**src/rtl/md_sequencer.sv**
```systemverilog
// Multi-cycle signed multiply/divide sequencer for the EX stage.
// Shift-add multiply and restoring divide on magnitudes, with a sign fix-up cycle.
module md_sequencer #(
  parameter int unsigned WIDTH = 16
) (
  input  logic             clk,
  input  logic             reset,
  input  logic             start,
  input  logic [1:0]       op,
  input  logic             abort,
  input  logic [WIDTH-1:0] opA,
  input  logic [WIDTH-1:0] opB,
  output logic             busy,
  output logic             stall,
  output logic             done,
  output logic [WIDTH-1:0] resultLo,
  output logic [WIDTH-1:0] resultHi,
  output logic             divByZero
);

  localparam int unsigned     CntW    = (WIDTH > 1) ? $clog2(WIDTH) : 1;
  localparam logic [CntW-1:0] LastCnt = CntW'(WIDTH - 1);

  localparam logic [1:0] StIdle = 2'd0;
  localparam logic [1:0] StCalc = 2'd1;
  localparam logic [1:0] StFix  = 2'd2;
  localparam logic [1:0] StDone = 2'd3;

  localparam logic [1:0] OpMul = 2'b01;
  localparam logic [1:0] OpDiv = 2'b10;

  logic [1:0]         state_q, state_d;
  logic [1:0]         op_q, op_d;
  logic [CntW-1:0]    count_q, count_d;
  logic [2*WIDTH-1:0] acc_q, acc_d;
  logic [WIDTH-1:0]   mag_a_q, mag_a_d;
  logic [WIDTH-1:0]   mag_b_q, mag_b_d;
  logic               negq_q, negq_d;
  logic               negr_q, negr_d;
  logic [WIDTH-1:0]   res_lo_q, res_lo_d;
  logic [WIDTH-1:0]   res_hi_q, res_hi_d;
  logic               dbz_q, dbz_d;

  logic               start_acc;
  logic [WIDTH-1:0]   abs_a, abs_b, acc_hi, addend;
  logic [WIDTH:0]     mul_sum, trial;
  logic [WIDTH-1:0]   rem_sh, rem_nx, quot_sh, quot_fix, rem_fix;
  logic [2*WIDTH-1:0] prod_fix;

  assign start_acc = start & ((op == OpMul) | (op == OpDiv)) &
                     ((state_q == StIdle) | (state_q == StDone)) & ~abort;

  // Magnitudes fit WIDTH bits unsigned, including |most-negative|.
  assign abs_a  = opA[WIDTH-1] ? -opA : opA;
  assign abs_b  = opB[WIDTH-1] ? -opB : opB;
  assign acc_hi = acc_q[2*WIDTH-1:WIDTH];

  assign addend  = mag_b_q[0] ? mag_a_q : '0;
  assign mul_sum = {1'b0, acc_hi} + {1'b0, addend};

  // Remainder stays below the divisor, so the shifted remainder never overflows WIDTH bits;
  // for divide the dividend register shifts out into rem and collects quotient bits.
  assign rem_sh  = {acc_hi[WIDTH-2:0], mag_a_q[WIDTH-1]};
  assign trial   = {1'b0, rem_sh} - {1'b0, mag_b_q};
  assign quot_sh = {mag_a_q[WIDTH-2:0], ~trial[WIDTH]};
  assign rem_nx  = trial[WIDTH] ? rem_sh : trial[WIDTH-1:0];

  assign prod_fix = negq_q ? -acc_q : acc_q;
  assign quot_fix = negq_q ? -mag_a_q : mag_a_q;
  assign rem_fix  = negr_q ? -acc_hi : acc_hi;

  always_comb begin
    state_d  = state_q;
    op_d     = op_q;
    count_d  = count_q;
    acc_d    = acc_q;
    mag_a_d  = mag_a_q;
    mag_b_d  = mag_b_q;
    negq_d   = negq_q;
    negr_d   = negr_q;
    res_lo_d = res_lo_q;
    res_hi_d = res_hi_q;
    dbz_d    = dbz_q;
    if (abort) begin
      state_d = StIdle;
    end else if (start_acc) begin
      op_d    = op;
      count_d = '0;
      acc_d   = '0;
      mag_a_d = abs_a;
      mag_b_d = abs_b;
      negq_d  = opA[WIDTH-1] ^ opB[WIDTH-1];
      negr_d  = opA[WIDTH-1];
      dbz_d   = 1'b0;
      if ((op == OpDiv) && (opB == '0)) begin
        state_d  = StDone;
        res_lo_d = '1;
        res_hi_d = opA;
        dbz_d    = 1'b1;
      end else begin
        state_d = StCalc;
      end
    end else begin
      case (state_q)
        StCalc: begin
          count_d = count_q + CntW'(1);
          if (op_q == OpMul) begin
            acc_d   = {mul_sum, acc_q[WIDTH-1:1]};
            mag_b_d = mag_b_q >> 1;
          end else begin
            acc_d   = {rem_nx, acc_q[WIDTH-1:0]};
            mag_a_d = quot_sh;
          end
          if (count_q == LastCnt) state_d = StFix;
        end
        StFix: begin
          if (op_q == OpMul) begin
            res_lo_d = prod_fix[WIDTH-1:0];
            res_hi_d = prod_fix[2*WIDTH-1:WIDTH];
          end else begin
            res_lo_d = quot_fix;
            res_hi_d = rem_fix;
          end
          state_d = StDone;
        end
        StDone:  state_d = StIdle;
        default: state_d = StIdle;
      endcase
    end
  end

  always_ff @(posedge clk or posedge reset) begin
    if (reset) begin
      state_q  <= StIdle;
      op_q     <= 2'b00;
      count_q  <= '0;
      acc_q    <= '0;
      mag_a_q  <= '0;
      mag_b_q  <= '0;
      negq_q   <= 1'b0;
      negr_q   <= 1'b0;
      res_lo_q <= '0;
      res_hi_q <= '0;
      dbz_q    <= 1'b0;
    end else begin
      state_q  <= state_d;
      op_q     <= op_d;
      count_q  <= count_d;
      acc_q    <= acc_d;
      mag_a_q  <= mag_a_d;
      mag_b_q  <= mag_b_d;
      negq_q   <= negq_d;
      negr_q   <= negr_d;
      res_lo_q <= res_lo_d;
      res_hi_q <= res_hi_d;
      dbz_q    <= dbz_d;
    end
  end

  assign busy      = (state_q == StCalc) | (state_q == StFix);
  assign stall     = busy | start_acc;
  assign done      = (state_q == StDone);
  assign resultLo  = res_lo_q;
  assign resultHi  = res_hi_q;
  assign divByZero = dbz_q;

endmodule

```
**config.mk**
```make
export PLATFORM = asap7
export DESIGN_NAME = md_sequencer
export DESIGN_NICKNAME = d
export VERILOG_FILES = /design/src/rtl/md_sequencer.sv
export SDC_FILE = /design/constraint.sdc
export NUM_CORES = 1
export LEC_CHECK = 0
export BUFFER_PORTS_ARGS = -buffer_cell BUFx4_ASAP7_75t_R
export CAP_MARGIN = 20
export CORE_UTILIZATION = 40
export CORNER = TC
export DETAILED_ROUTE_END_ITERATION = 16
export HOLD_SLACK_MARGIN = 5.0
export REMOVE_ABC_BUFFERS = 1
export SLEW_MARGIN = 20
export SYNTH_ARGS = -nofsm -noshare
export SYNTH_HDL_FRONTEND = slang
export SYNTH_SLANG_ARGS = --single-unit
export TNS_END_PERCENT = 30
```
**constraint.sdc**
```tcl
# times in ps, capacitances in fF
create_clock -name clk -period 485 [get_ports clk]
set_clock_uncertainty 20 [all_clocks]
set_input_delay 48.5 -clock clk [delete_from_list [all_inputs] [get_ports clk]]
set_output_delay 48.5 -clock clk [all_outputs]
set_load 1 [all_outputs]
```
# ---- Yosys cells after proc, flatten, opt, wreduce, memory -nomap -nowiden
# Cells that the tools add are included.
# Widths: inputs -> output; s select.
dict set report totals {
  regBits 107
  in_bits 38
  out_inout_bits 36
  wordCells 83
}
dict set report classes {
  add_sub_neg 8
  eq_ne 10
  muxes 32
  bitwise 10
  reduce_logical 11
}
# op count
set ops {}
lappend ops {{$mux 16} 20}
lappend ops {{$mux 32} 4}
lappend ops {{$neg 16->16} 4}
lappend ops {{$neg 32->32} 1}
lappend ops {{$add 16x16->17} 1}
lappend ops {{$sub 16x16->17} 1}
lappend ops {{$logic_not 16->1} 1}
lappend ops {{$reduce_and 3->1} 3}
lappend ops {{$mux 2} 4}
lappend ops {{$mux 4} 2}
lappend ops {{$eq 2x1->1 const B} 3}
lappend ops {{$eq 2x2->1 const B} 3}
lappend ops {{$reduce_bool 2->1} 3}
lappend ops {{$add 4x1->4 const B} 1}
lappend ops {{$eq 4x4->1 const B} 1}
lappend ops {{$ne 4x4->1 const B} 1}
lappend ops {{$or 1x1->1} 4}
lappend ops {{$pmux 2 s2} 1}
lappend ops {{$reduce_and 2->1} 2}
lappend ops {{$and 1x1->1} 3}
lappend ops {{$logic_not 2->1} 1}
lappend ops {{$ne 2x1->1 const B} 1}
lappend ops {{$ne 2x2->1 const B} 1}
lappend ops {{$not 1->1} 2}
lappend ops {{other kinds (3)} 3}

# ---- Logic depth before layout (Yosys ltp)
# Gate-level depths: netlist of the first run.
dict set report logic_depth {
  word_depth 7
  mapped_depth 15
  mapped_depth_nobuf 12
}

# ---- Worst setup path after synthesis of the first run
# Ideal clock, no wire load.
dict set report synth_timing {
  kind {register to register}
  from {register mag_b_q[0]}
  to {register acc_q[29]}
  setup_ps 27.4
  arrival_time_ps 494.9
  required_ps 437.6
  slack_ps -57.3
  path_stages_with_launch 16
  n_path_buf 3
  synth_period_minus_slack_ps 542.3
  path_cell_list {DFFASRHQNx1 > BUFx2 > BUFx2 > BUFx2 > OR3x1 > INVx1 > FAx1 > NOR3x1 > AO221x1 > AO32x1 > AO21x1 > AO32x1 > AO21x1 > XNOR2x2 > AO21x1 > OAI22x1}
}
dict set report synth_between {
  elab_chain_cells 5
  word_cells_on_any_way 7
  cone_classes {2 x add/sub; 5 x mux}
}
# element line
set synth_lines {}
lappend synth_lines {{from (decl)} 37} ;# logic [WIDTH-1:0] mag_b_q, mag_b_d;
lappend synth_lines {{from (signal assigned)} 151} ;# mag_b_q <= mag_b_d;
lappend synth_lines {{$sub 16x16->17 or $mux 16 (tied branches)} {64, 58}}
lappend synth_lines {{$mux 16 or $add 16x16->17 (tied branches)} {66, 59}}
lappend synth_lines {{$mux 32 *} 107} ;# if (op_q == OpMul) begin
lappend synth_lines {{$mux 32 *} 104} ;# case (state_q)
lappend synth_lines {{$mux 32 *} 86} ;# end else if (start_acc) begin
lappend synth_lines {{to (signal assigned)} 137} ;# acc_q <= '0;
lappend synth_lines {{to (signal assigned)} 149} ;# acc_q <= acc_d;
lappend synth_lines {{to (decl)} 35} ;# logic [2*WIDTH-1:0] acc_q, acc_d;
# Mark *: on every way between the ends. The rest lies on a longest branch, timed or not. The select of a mux whose other input is x is not followed.
# A chain may end at the register's enable or synchronous reset.

# ---- Worst setup path in the final report of the first run
dict set report layout_timing {
  from {register mag_b_q[0]}
  to {register acc_q[28]}
}
# The elaborated chain is that of the path after synthesis.

==> results of run 1 <==
-- power breakdown --
group | switching (W) | internal, W | leakage [nW]
registers | 0.000135 | 0.000387 | 17.8
clock network | 0.0000926 | 0.0000576 | 2.22
logic | 0.000780 | 0.000923 | 104
-- cell type report --
type	count	area, um2
Multi-Input combinational cell	799	88.5
Clock inverter	4	0.379
Timing Repair Buffer	146	14.0
Tap cell	136	3.97
Inverter	101	4.45
Sequential cell	107	40.6
Fill cell	1853	184
Tie cell	107	4.68
Clock buffer	12	1.40
-- logic make-up after synthesis --
kind of cell | share of synthesized area (%)
flip-flops | 29.0
adder cells (fa/ha/maj) | 1.61
XOR/XNOR | 13.5
other | 0.0313
AND/OR/NAND/NOR | 20.1
buffers and inverters | 7.67
AO/OA/AOI/OAI | 28.1
-- timing repair --
item / 4_1_cts / 5_1_grt
endpoints found under the setup margin: 0 / 3
hold buffers: 18 / 2
endpoints found under the hold margin: 40 / 2
setup buffers: 0 / 1
-- worst paths after layout --
check	start	end	slack, ps	depth (start not counted)
hold reg to reg	resultHi[0]	resultHi[0]	37	1
max in group asynchronous	reset	mag_a_q[13]	309	5
setup reg to reg	mag_b_q[0]	acc_q[28]	15	11
hold / removal	opA[11]	resultHi[11]	15	4
min in group asynchronous	reset	acc_q[3]	17	4
setup / recovery	mag_b_q[0]	acc_q[28]	15	11
-- state kept, by name, summed over array words and instances (netlist names) --
| register | cells |
|---|---|
| state_q | 2 |
| negq_q | 1 |
| negr_q | 1 |
| resultLo | 16 |
| op_q | 2 |
| mag_a_q | 16 |
| divByZero | 1 |
| acc_q | 32 |
| count_q | 4 |
| mag_b_q | 16 |
| resultHi | 16 |
-- stage by stage --
| step | utilization [%] | worst slack, ps | std cells |
|---|---|---|---|
| 6_report | 46.2 | 15.3 | 1412 |
| 5_1_grt | 46.2 | 1.40 | 1412 |
| 4_1_cts | 46.1 | 12.1 | 1409 |
| 3_5_place_dp | 45.2 | 14.1 | 1375 |
| 3_3_place_gp | 45.2 | 18.3 | 1375 |
| 2_1_floorplan | - | -117 | 1114 |
-- worst register-to-register path: stages, from the launching register on --
cell	delay [ps]
DFFASRHQNx1	77
BUFx3	28
BUFx6f	29
NOR2x1	32
AO222x2	50
AO32x1	37
AO21x1	30
AO221x1	40
AO32x1	37
XNOR2x2	28
OAI22x1	16
AO31x2	31
-- routing by layer --
metal  track usage, %  vias up  part of all wire (%)  wire (um)
M1                  -     4059                     -          -
M2               22.5     6225                    39       1340
M3               20.4      572                    51       1750
M4               2.01       67                   7.9        272
M5               2.02        2                   2.3         80
M6                  0        0                     0          0
M7                  0        -                     0          0
-- placed cells by master (no fill, tap or decap), types with 10 or more instances in the layout --
cell type	n
OA211x2	43
BUFx4	82
OR2x2	21
BUFx3	46
INVx1	100
NAND2x1	63
MAJx2	14
XOR2x2	26
OAI21x1	28
AOI21x1	21
AND2x2	51
DFFASRHQNx1	107
AO221x1	16
NOR2x1	34
AND4x1	18
OR4x1	10
AND5x1	10
BUFx2	21
AO21x1	139
AO32x1	17
TIEHIx1	107
OAI22x1	20
XNOR2x2	92
OR3x1	41
OA21x2	53
AND3x1	50
==> summary.md, run 1 <==
| Metric | Value |
|---|---|
| Maximum VDD drop | `3.21 mV` |
| Synthesized netlist cell count | `1091` |
| ANT cells | `0` |
| Vias in the first global route | `~10000` |
| Crit. End Element | `flip-flop` |
| Post-DRT Antenna Nets | `0` |
| Row count | `between 60 and 70` |
| Post-route cell area | `158 um2` |
| CP Max Fanout | `29` |
| Synth Register Bits | `107` |
| Slew margin rel. | `34.7%` |
| Area growth from synthesis to layout | `13.0%` |
| Die width | `between 20 and 25 um` |
| Crit-path cells | `BUFx3 -> BUFx6f -> NOR2x1 -> AO222x2 -> AO32x1 -> AO21x1 -> AO221x1 -> AO32x1 -> XNOR2x2 -> OAI22x1 -> AO31x2` |
| Crit path time final | `470 ps` |
| Clk root buf | `BUFx4` |
| Worst skew pair latency | `72 ps` |
| Status | `finished, final reports clean` |
| Lkg Pwr | `between 100 and 150 nW` |
| Area contributors post-synth | `DFFASRHQNx1 29%, XNOR2x2 11%, AO21x1 8.7%` |
| Fin nets | `between 1000 and 1500` |
| Fmax | `roughly 2100 MHz` |
| Post-synth top area share | `29.0%` |
| Critical path required time | `521 ps` |
| Routed via count | `10900` |
| Max-slew violations | `0` |
| Ys Warns | `1` |
| First-pass GRT wire length | `5.24 mm` |
| GRT Total Usage | `9.69%` |
| Synth async-reset ratio | `100%` |
| Starting DRT DRC Count | `about 230` |
| Seq/Total Area, Yosys | `29.0%` |
| Final setup viols | `0` |
| Gp weighted congestion | `0.604` |
| PortBufs | `73` |
| CP max stage delay | `77 ps` |
| Syn Area/Cell | `0.128 um2` |
| Critical path class | `flip-flop to flip-flop` |
| Top FF cell, synth | `DFFASRHQNx1` |
| Gr ovfl total | `0` |
| I/O pin count | `74` |
| Crit path buf inv count | `2` |
| CTS tree | `built` |
| Total Wirelength | `between 3 and 4 mm` |
| Hold Slack | `14.9 ps` |
| Cell variety after synth | `between 40 and 50` |
| Area after DPL | `155 um2` |
| Final period util | `96.9%` |
| Vias per cell | `7.74` |
| Delay-heaviest family, CP | `compound AO/OA/AOI/OAI gates` |
| Post-cts resize count | `0` |
| Sink Count | `107` |
| Synth top cells by count | `139 x AO21x1, 107 x DFFASRHQNx1, 101 x INVx1` |
| DRC | `0` |
| CORE AREA | `342 um2` |
| Total chip power | `0.00238 W` |
| Die area | `428 um2` |
| Initial Util | `40.9%` |
| HPWL Detailed | `2.71 mm` |
| Critical Path Slowest Stage Cell | `DFFASRHQNx1` |
| Total CTS buffers | `9` |
| Mapped cell area | `140 um2` |
| Die height | `20.7 um` |
| Top-count cell post-synth | `AO21x1` |
| Pwr dens | `approximately 15000 mW/mm2` |
| Critical Path AT | `506 ps` |
| DRT Pass-1 Iters | `4` |
| Routed wire length per instance | `~2.4 um` |
| Share of cells above drive strength 1 | `37.1%` |
| HP Class | `primary input to flip-flop` |
| RSZ-0062 raised after global routing | `false` |
| MaxCap Viol Count | `0` |
| Setup_tns | `0 ps` |
| Post-synth top area cell | `DFFASRHQNx1` |
| H-tree levels | `3` |
| Worst setup SP type | `flip-flop` |
| Final Hold Viols | `0` |
| CTS max path bufs | `2` |
| Largest net degree at the start of global routing | `57` |
| CP most frequent cell | `AO32x1` |
| Clock-pin transition on the worst setup and hold timing paths | `~32 ps` |
| Worst Tran Pin Value | `~210 ps` |
No activity file was read; power rests on OpenSTA's default activity.
==> run 2: changes to the inputs <==
--- a/config.mk
+++ b/config.mk
@@ -9,6 +9,7 @@
 export CAP_MARGIN = 20
 export CORE_UTILIZATION = 40
 export CORNER = TC
+export CTS_BUF_LIST = BUFx8_ASAP7_75t_R
 export DETAILED_ROUTE_END_ITERATION = 16
 export HOLD_SLACK_MARGIN = 5.0
 export REMOVE_ABC_BUFFERS = 1
==> constraint.sdc (replaced) <==
# times in ps, capacitances in fF
create_clock -name clk -period 485 [get_ports clk]
set_clock_uncertainty 20 [all_clocks]
set_input_delay 0 -clock clk [delete_from_list [all_inputs] [get_ports clk]]
set_output_delay 0 -clock clk [all_outputs]
set_load 1 [all_outputs]
==> summary.md, run 2 (synthesized netlist as in run 1, its figures left out) <==
| Metric | Value |
|---|---|
| Status | `finished, final reports clean` |
| CTS tree | `built` |
| Slew margin rel. | `26.9%` |
| Total Wirelength | `3.50 mm` |
| Pre-CTS setup slack | `8.55 ps` |
| Delay-heaviest family, CP | `compound AO/OA/AOI/OAI gates` |
| Final setup viols | `0` |
| Crit path buf inv count | `1` |
| Routed via count | `11100` |
| Row count | `68` |
| Critical Path AT | `between 400 and 500 ps` |
| Critical path required time | `503 ps` |
| Fmax | `2110 MHz` |
| Max-slew violations | `0` |
| Routed wire length per instance | `between 2 and 2.5 um` |
| M4 WL post-DR | `approximately 290 um` |
| ANT cells | `0` |
| Area growth from synthesis to layout | `15.7%` |
| CP most frequent cell | `AO21x1` |
| Max FFs per register | `32` |
| Lkg Pwr | `127 nW` |
| Critical Path Slowest Stage Cell | `DFFASRHQNx1` |
| Final Hold Viols | `0` |
| Area after DPL | `154 um2` |
| Gp weighted congestion | `~0.64` |
| PortBufs | `73` |
| Top reg by flops | `acc_q` |
| Worst skew pair latency | `60 ps` |
| Initial Util | `between 40% and 50%` |
| Routed wl M3 | `approximately 1.8 mm` |
| I/O pin count | `74` |
| CP Max Fanout | `5` |
| CTS max path bufs | `2` |
| DRC | `0` |
| CP max stage delay | `78 ps` |
| Largest net degree at the start of global routing | `67` |
| Hold Slack | `8.44 ps` |
| DRT Pass-1 Iters | `4` |
| HP Class | `primary input to flip-flop` |
| Crit path time final | `473 ps` |
| Core Util, Final | `47.3%` |
| Maximum VDD drop | `3.45 mV` |
| Clk root buf | `BUFx8` |
| Worst setup SP type | `flip-flop` |
| Pwr dens | `14900 mW/mm2` |
| Worst Tran Pin Value | `234 ps` |
| Post-DRT Antenna Nets | `0` |
| CORE AREA | `342 um2` |
| GRT Total Usage | `9.89%` |
| Post-route cell area | `162 um2` |
| MaxCap Viol Count | `0` |
| Worst reg2reg setup slack | `about 12 ps` |
| Area taken by multi-input logic gates | `88.5 um2` |
| Share of cells above drive strength 1 | `39.3%` |
| Postcts setup bufs | `0` |
| Vias per cell | `7.59` |
| First-pass GRT wire length | `5.36 mm` |
| Crit-path cells | `OR3x1 -> INVx1 -> FAx1 -> NOR3x1 -> AO221x1 -> AO32x1 -> AO21x1 -> AO32x1 -> AO21x1 -> XNOR2x2 -> AO21x1 -> OAI22x1` |
| Vias in the first global route | `between 9000 and 10000` |
| Total CTS buffers | `9` |
| Critical path class | `flip-flop to flip-flop` |
| Seq. cell area | `just over 40 um2` |
| Die height | `20.7 um` |
| H-tree levels | `3` |
| Most common cell after layout, fill and taps aside | `AO21x1` |
| Gr ovfl total | `0` |
| Die area | `about 430 um2` |
| Fillers | `between 1500 and 2000` |
| Die width | `around 21 um` |
| Starting DRT DRC Count | `238` |
| HPWL Detailed | `2.65 mm` |
| RSZ-0062 raised after global routing | `false` |
| Crit. End Element | `flip-flop` |
| Sink Count | `107` |
| Clock-pin transition on the worst setup and hold timing paths | `21 ps` |
| Setup ws final | `12.1 ps` |
| WL M2 | `1.33 mm` |
| Most frequent cells in the layout | `139 x AO21x1, 107 x DFFASRHQNx1, 107 x TIEHIx1, 101 x INVx1, 92 x XNOR2x2` |
| Total chip power | `0.00240 W` |
| Final period util | `97.5%` |
| Fin nets | `1358` |
[run 2: changes by cell type in the layout (fill, tap and decap cells not counted), sizes merged]
cell	delta
CKINVDC	+1
BUF	+45
INV	+1
[run 2: path summary, 6_finish.rpt]
path	cells after the start	endpoint	start
setup reg to reg	12	acc_q[29]	mag_b_q[0]
min in group asynchronous	5	resultLo[3]	reset
setup / recovery	12	acc_q[29]	mag_b_q[0]
max in group asynchronous	6	acc_q[11]	reset
hold / removal	5	divByZero	op[0]
hold reg to reg	1	resultLo[10]	resultLo[10]
[run 2: routing by layer]
metal / GRT usage [%] / up-vias / share of wire (%)
M7: 0 / - / 0
M6: 0 / 0 / 0
M5: 2.03 / 0 / 2.0
M4: 1.28 / 66 / 8.4
M3: 21.3 / 614 / 52
M2: 23.2 / 6248 / 38
M1: - / 4153 / -
[run 2: cell type report]
| cell class | instances | area share [%] |
|---|---|---|
| clock buffer | 10 | 1.08 |
| clock inverter | 6 | 0.424 |
| inverter | 101 | 2.75 |
| multi-input combinational | 799 | 54.7 |
| sequential | 107 | 25.1 |
| tap | 136 | 2.45 |
| tie | 107 | 2.89 |
| timing repair buffer | 193 | 10.7 |
[run 2: power by group]
group,internal (W),switching (W)
registers,0.000388,0.000130
logic,0.000924,0.000788
clock network,0.0000759,0.0000967
[run 2: timing repair]
| item | CTS | global route |
|---|---|---|
| endpoints found under the setup margin | 0 | 1 |
| endpoints found under the hold margin | 116 | 1 |
| hold buffers | 74 | 1 |
| gates resized for setup | 0 | 2 |
[run 2: metrics by stage]
step                      setup TNS (ps)  cells
after CTS                              0   1458
final                                  0   1459
after detailed placement               0   1368
after floorplan                    -4404   1114
after global routing                   0   1459
after global placement                 0   1368
[run 2: worst reg2reg max path: cells and delay by family, from the launching register on]
kind / cells / stage delay [ps]
compound gates: 7 / 205
xor+xnor: 1 / 26
fa+ha+maj: 1 / 51
buf+inv: 1 / 14
flops: 1 / 78
simple gates: 2 / 59
==> run 3: changes to the inputs <==
--- a/config.mk
+++ b/config.mk
@@ -7,11 +7,12 @@
 export LEC_CHECK = 0
 export BUFFER_PORTS_ARGS = -buffer_cell BUFx4_ASAP7_75t_R
 export CAP_MARGIN = 20
-export CORE_UTILIZATION = 40
+export CORE_UTILIZATION = 57
 export CORNER = TC
 export CTS_BUF_LIST = BUFx8_ASAP7_75t_R
 export DETAILED_ROUTE_END_ITERATION = 16
 export HOLD_SLACK_MARGIN = 5.0
+export PLACE_DENSITY = 0.81
 export REMOVE_ABC_BUFFERS = 1
 export SLEW_MARGIN = 20
 export SYNTH_ARGS = -nofsm -noshare
==> summary.md, run 3 (synthesized netlist as in run 1, its figures left out) <==
| Metric | Value |
|---|---|
| Core Util, Final | `67.0%` |
| Routed wire length per instance | `between 2 and 2.5 um` |
| Max FFs per register | `32` |
| DRT Pass-1 Iters | `4` |
| Routing usage on M2 | `27.8%` |
| Sink Count | `around 110` |
| Fillers | `approximately 1300` |
| Total CTS buffers | `9` |
| Pwr dens | `14900 mW/mm2` |
| HP Class | `primary input to flip-flop` |
| Fmax | `2100 MHz` |
| PortBufs | `73` |
| P_int | `0.00139 W` |
| Top reg by flops | `acc_q` |
| Max-slew violations | `0` |
| Final period util | `98.4%` |
| Starting DRT DRC Count | `roughly 300` |
| CORE AREA | `240 um2` |
| Power share of the combinational group | `70.8%` |
| Crit path time final | `477 ps` |
| Critical path required time | `~500 ps` |
| GRT Total Usage | `between 10% and 20%` |
| Critical Path AT | `495 ps` |
| Critical Path Slowest Stage Cell | `DFFASRHQNx1` |
| Vias per cell | `just under 8` |
| MaxCap Viol Count | `0` |
| CP most frequent cell | `AO21x1` |
| Switching power total | `0.00101 W` |
| Depth of the most critical reg-to-reg path | `12` |
| Routed via count | `11200` |
| Die height | `17.7 um` |
| First-pass GRT wire length | `between 4 and 5 mm` |
| Crit path depth | `12` |
| Total Wirelength | `~3.2 mm` |
| Final setup viols | `0` |
| CTS max path bufs | `2` |
| Worst setup SP type | `flip-flop` |
| Die area | `312 um2` |
| RSZ-0062 raised after global routing | `true` |
| CP Max Fanout | `5` |
| Largest net degree at the start of global routing | `69` |
| Final Hold Viols | `0` |
| H-tree levels | `3` |
| Maximum VDD drop | `5.26 mV` |
| I/O pin count | `74` |
| R2R Path End | `acc_q[29]` |
| Fin nets | `1353` |
| Lkg Pwr | `127 nW` |
| Clk root buf | `BUFx8` |
| CP max stage delay | `78 ps` |
| Global routing's busiest layer | `M2` |
| Worst Tran Pin Value | `223 ps` |
| Vias in the first global route | `10000` |
| Clock network power share | `~7.3%` |
| Critical path class | `flip-flop to flip-flop` |
| Flop pwr share | `21.9%` |
| Slew margin rel. | `30.4%` |
| Routing usage on M3 | `27.6%` |
| Row count | `57` |
| Critical R2R Launch | `mag_b_q[0]` |
| Status | `finished, final reports clean` |
| Crit path buf inv count | `1` |
| Worst reg2reg setup slack | `just under 8 ps` |
| CP startpoint | `mag_b_q[0]` |
| CTS tree | `built` |
| Hold Slack | `between 5 and 6 ps` |
| Initial Util | `58.2%` |
| Delay-heaviest family, CP | `compound AO/OA/AOI/OAI gates` |
| Switching Share | `between 40% and 50%` |
| Clock-pin transition on the worst setup and hold timing paths | `22 ps` |
| Gr ovfl total | `0` |
| HPWL Detailed | `2.41 mm` |
| Die width | `17.7 um` |
| Crit-path cells | `OR3x1 -> INVx1 -> FAx1 -> AOI221x1 -> AO221x1 -> AO32x1 -> AO21x1 -> AO32x1 -> AO21x1 -> XNOR2x2 -> AO21x1 -> OAI22x1` |
| Share of cells above drive strength 1 | `approximately two fifths` |
| M4 global-route usage | `2.64%` |
| Gp weighted congestion | `0.597` |
| Capture point of the worst path | `acc_q[29]` |
| Most frequent cells in the layout | `138 x AO21x1, 107 x DFFASRHQNx1, 107 x TIEHIx1, 100 x INVx1, 92 x XNOR2x2` |
| Area growth from synthesis to layout | `15.1%` |
| Most common cell after layout, fill and taps aside | `AO21x1` |
| Post-DRT Antenna Nets | `0` |
| DRC | `0` |
| Crit. End Element | `flip-flop` |
| ANT cells | `0` |
| Worst skew pair latency | `between 50 and 60 ps` |
-- run 3: worst min path at each step --
stage / to / cells after the start / from
global placement: state_q[1] / 2 / abort
finish: mag_b_q[2] / 5 / opB[2]
floorplan: state_q[1] / 1 / abort
global route: mag_b_q[2] / 5 / opB[2]
detailed placement: state_q[1] / 2 / abort
CTS: resultHi[1] / 5 / opA[1]
-- run 3: tightest hold or removal path, cell delays in order --
cell,delay [ps]
BUFx4,21
XNOR2x2,22
NAND2x1,6
OA211x2,33
AO21x1,18
-- run 3: repair_timing --
action	in CTS	in global routing
hold endpoints to repair	118	0
setup endpoints to repair	0	9
gates resized for setup	0	2
hold buffers	68	0
setup buffers	0	1
-- run 3: cell type report --
class / count / area (um2) / area share [%]
Sequential cell: 107 / 40.6 / 25.2
Multi-Input combinational cell: 799 / 88.5 / 55.0
Clock inverter: 6 / 0.991 / 0.616
Inverter: 101 / 4.45 / 2.76
Tie cell: 107 / 4.68 / 2.91
Clock buffer: 10 / 1.75 / 1.09
Tap cell: 114 / 3.32 / 2.07
Timing Repair Buffer: 188 / 16.7 / 10.3
-- run 3: per-layer routing --
metal,vias to the layer above,share of wire [%],routed length [um]
M3,800,53,1670
M6,0,0,0
M5,0,1.7,53
M4,62,12,391
M7,-,0,0
M1,4143,-,-
M2,6151,33,1050
-- run 3: metrics by stage --
step / cells / power [W] / setup WS [ps] / TNS, ps / cell area (um2)
final: 1432 / 0.00240 / 7.79 / 0 / 161
after global routing: 1432 / 0.00248 / -4.07 / -6.85 / 161
after CTS: 1431 / 0.00238 / 5.44 / 0 / 161
after detailed placement: 1347 / 0.00220 / 5.56 / 0 / 153
after global placement: 1347 / 0.00218 / 10.6 / 0 / 153
after floorplan: 1114 / 0.00188 / -117 / -4404 / 138
-- run 3: power by group through the flow --
stage	sequential, W	clock [W]	combinational [W]
4_1_cts	0.000522	0.000176	0.00169
5_1_grt	0.000533	0.000183	0.00176
2_1_floorplan	0.000560	0	0.00132
6_report	0.000524	0.000175	0.00170
3_5_place_dp	0.000529	0	0.00167
3_3_place_gp	0.000527	0	0.00166
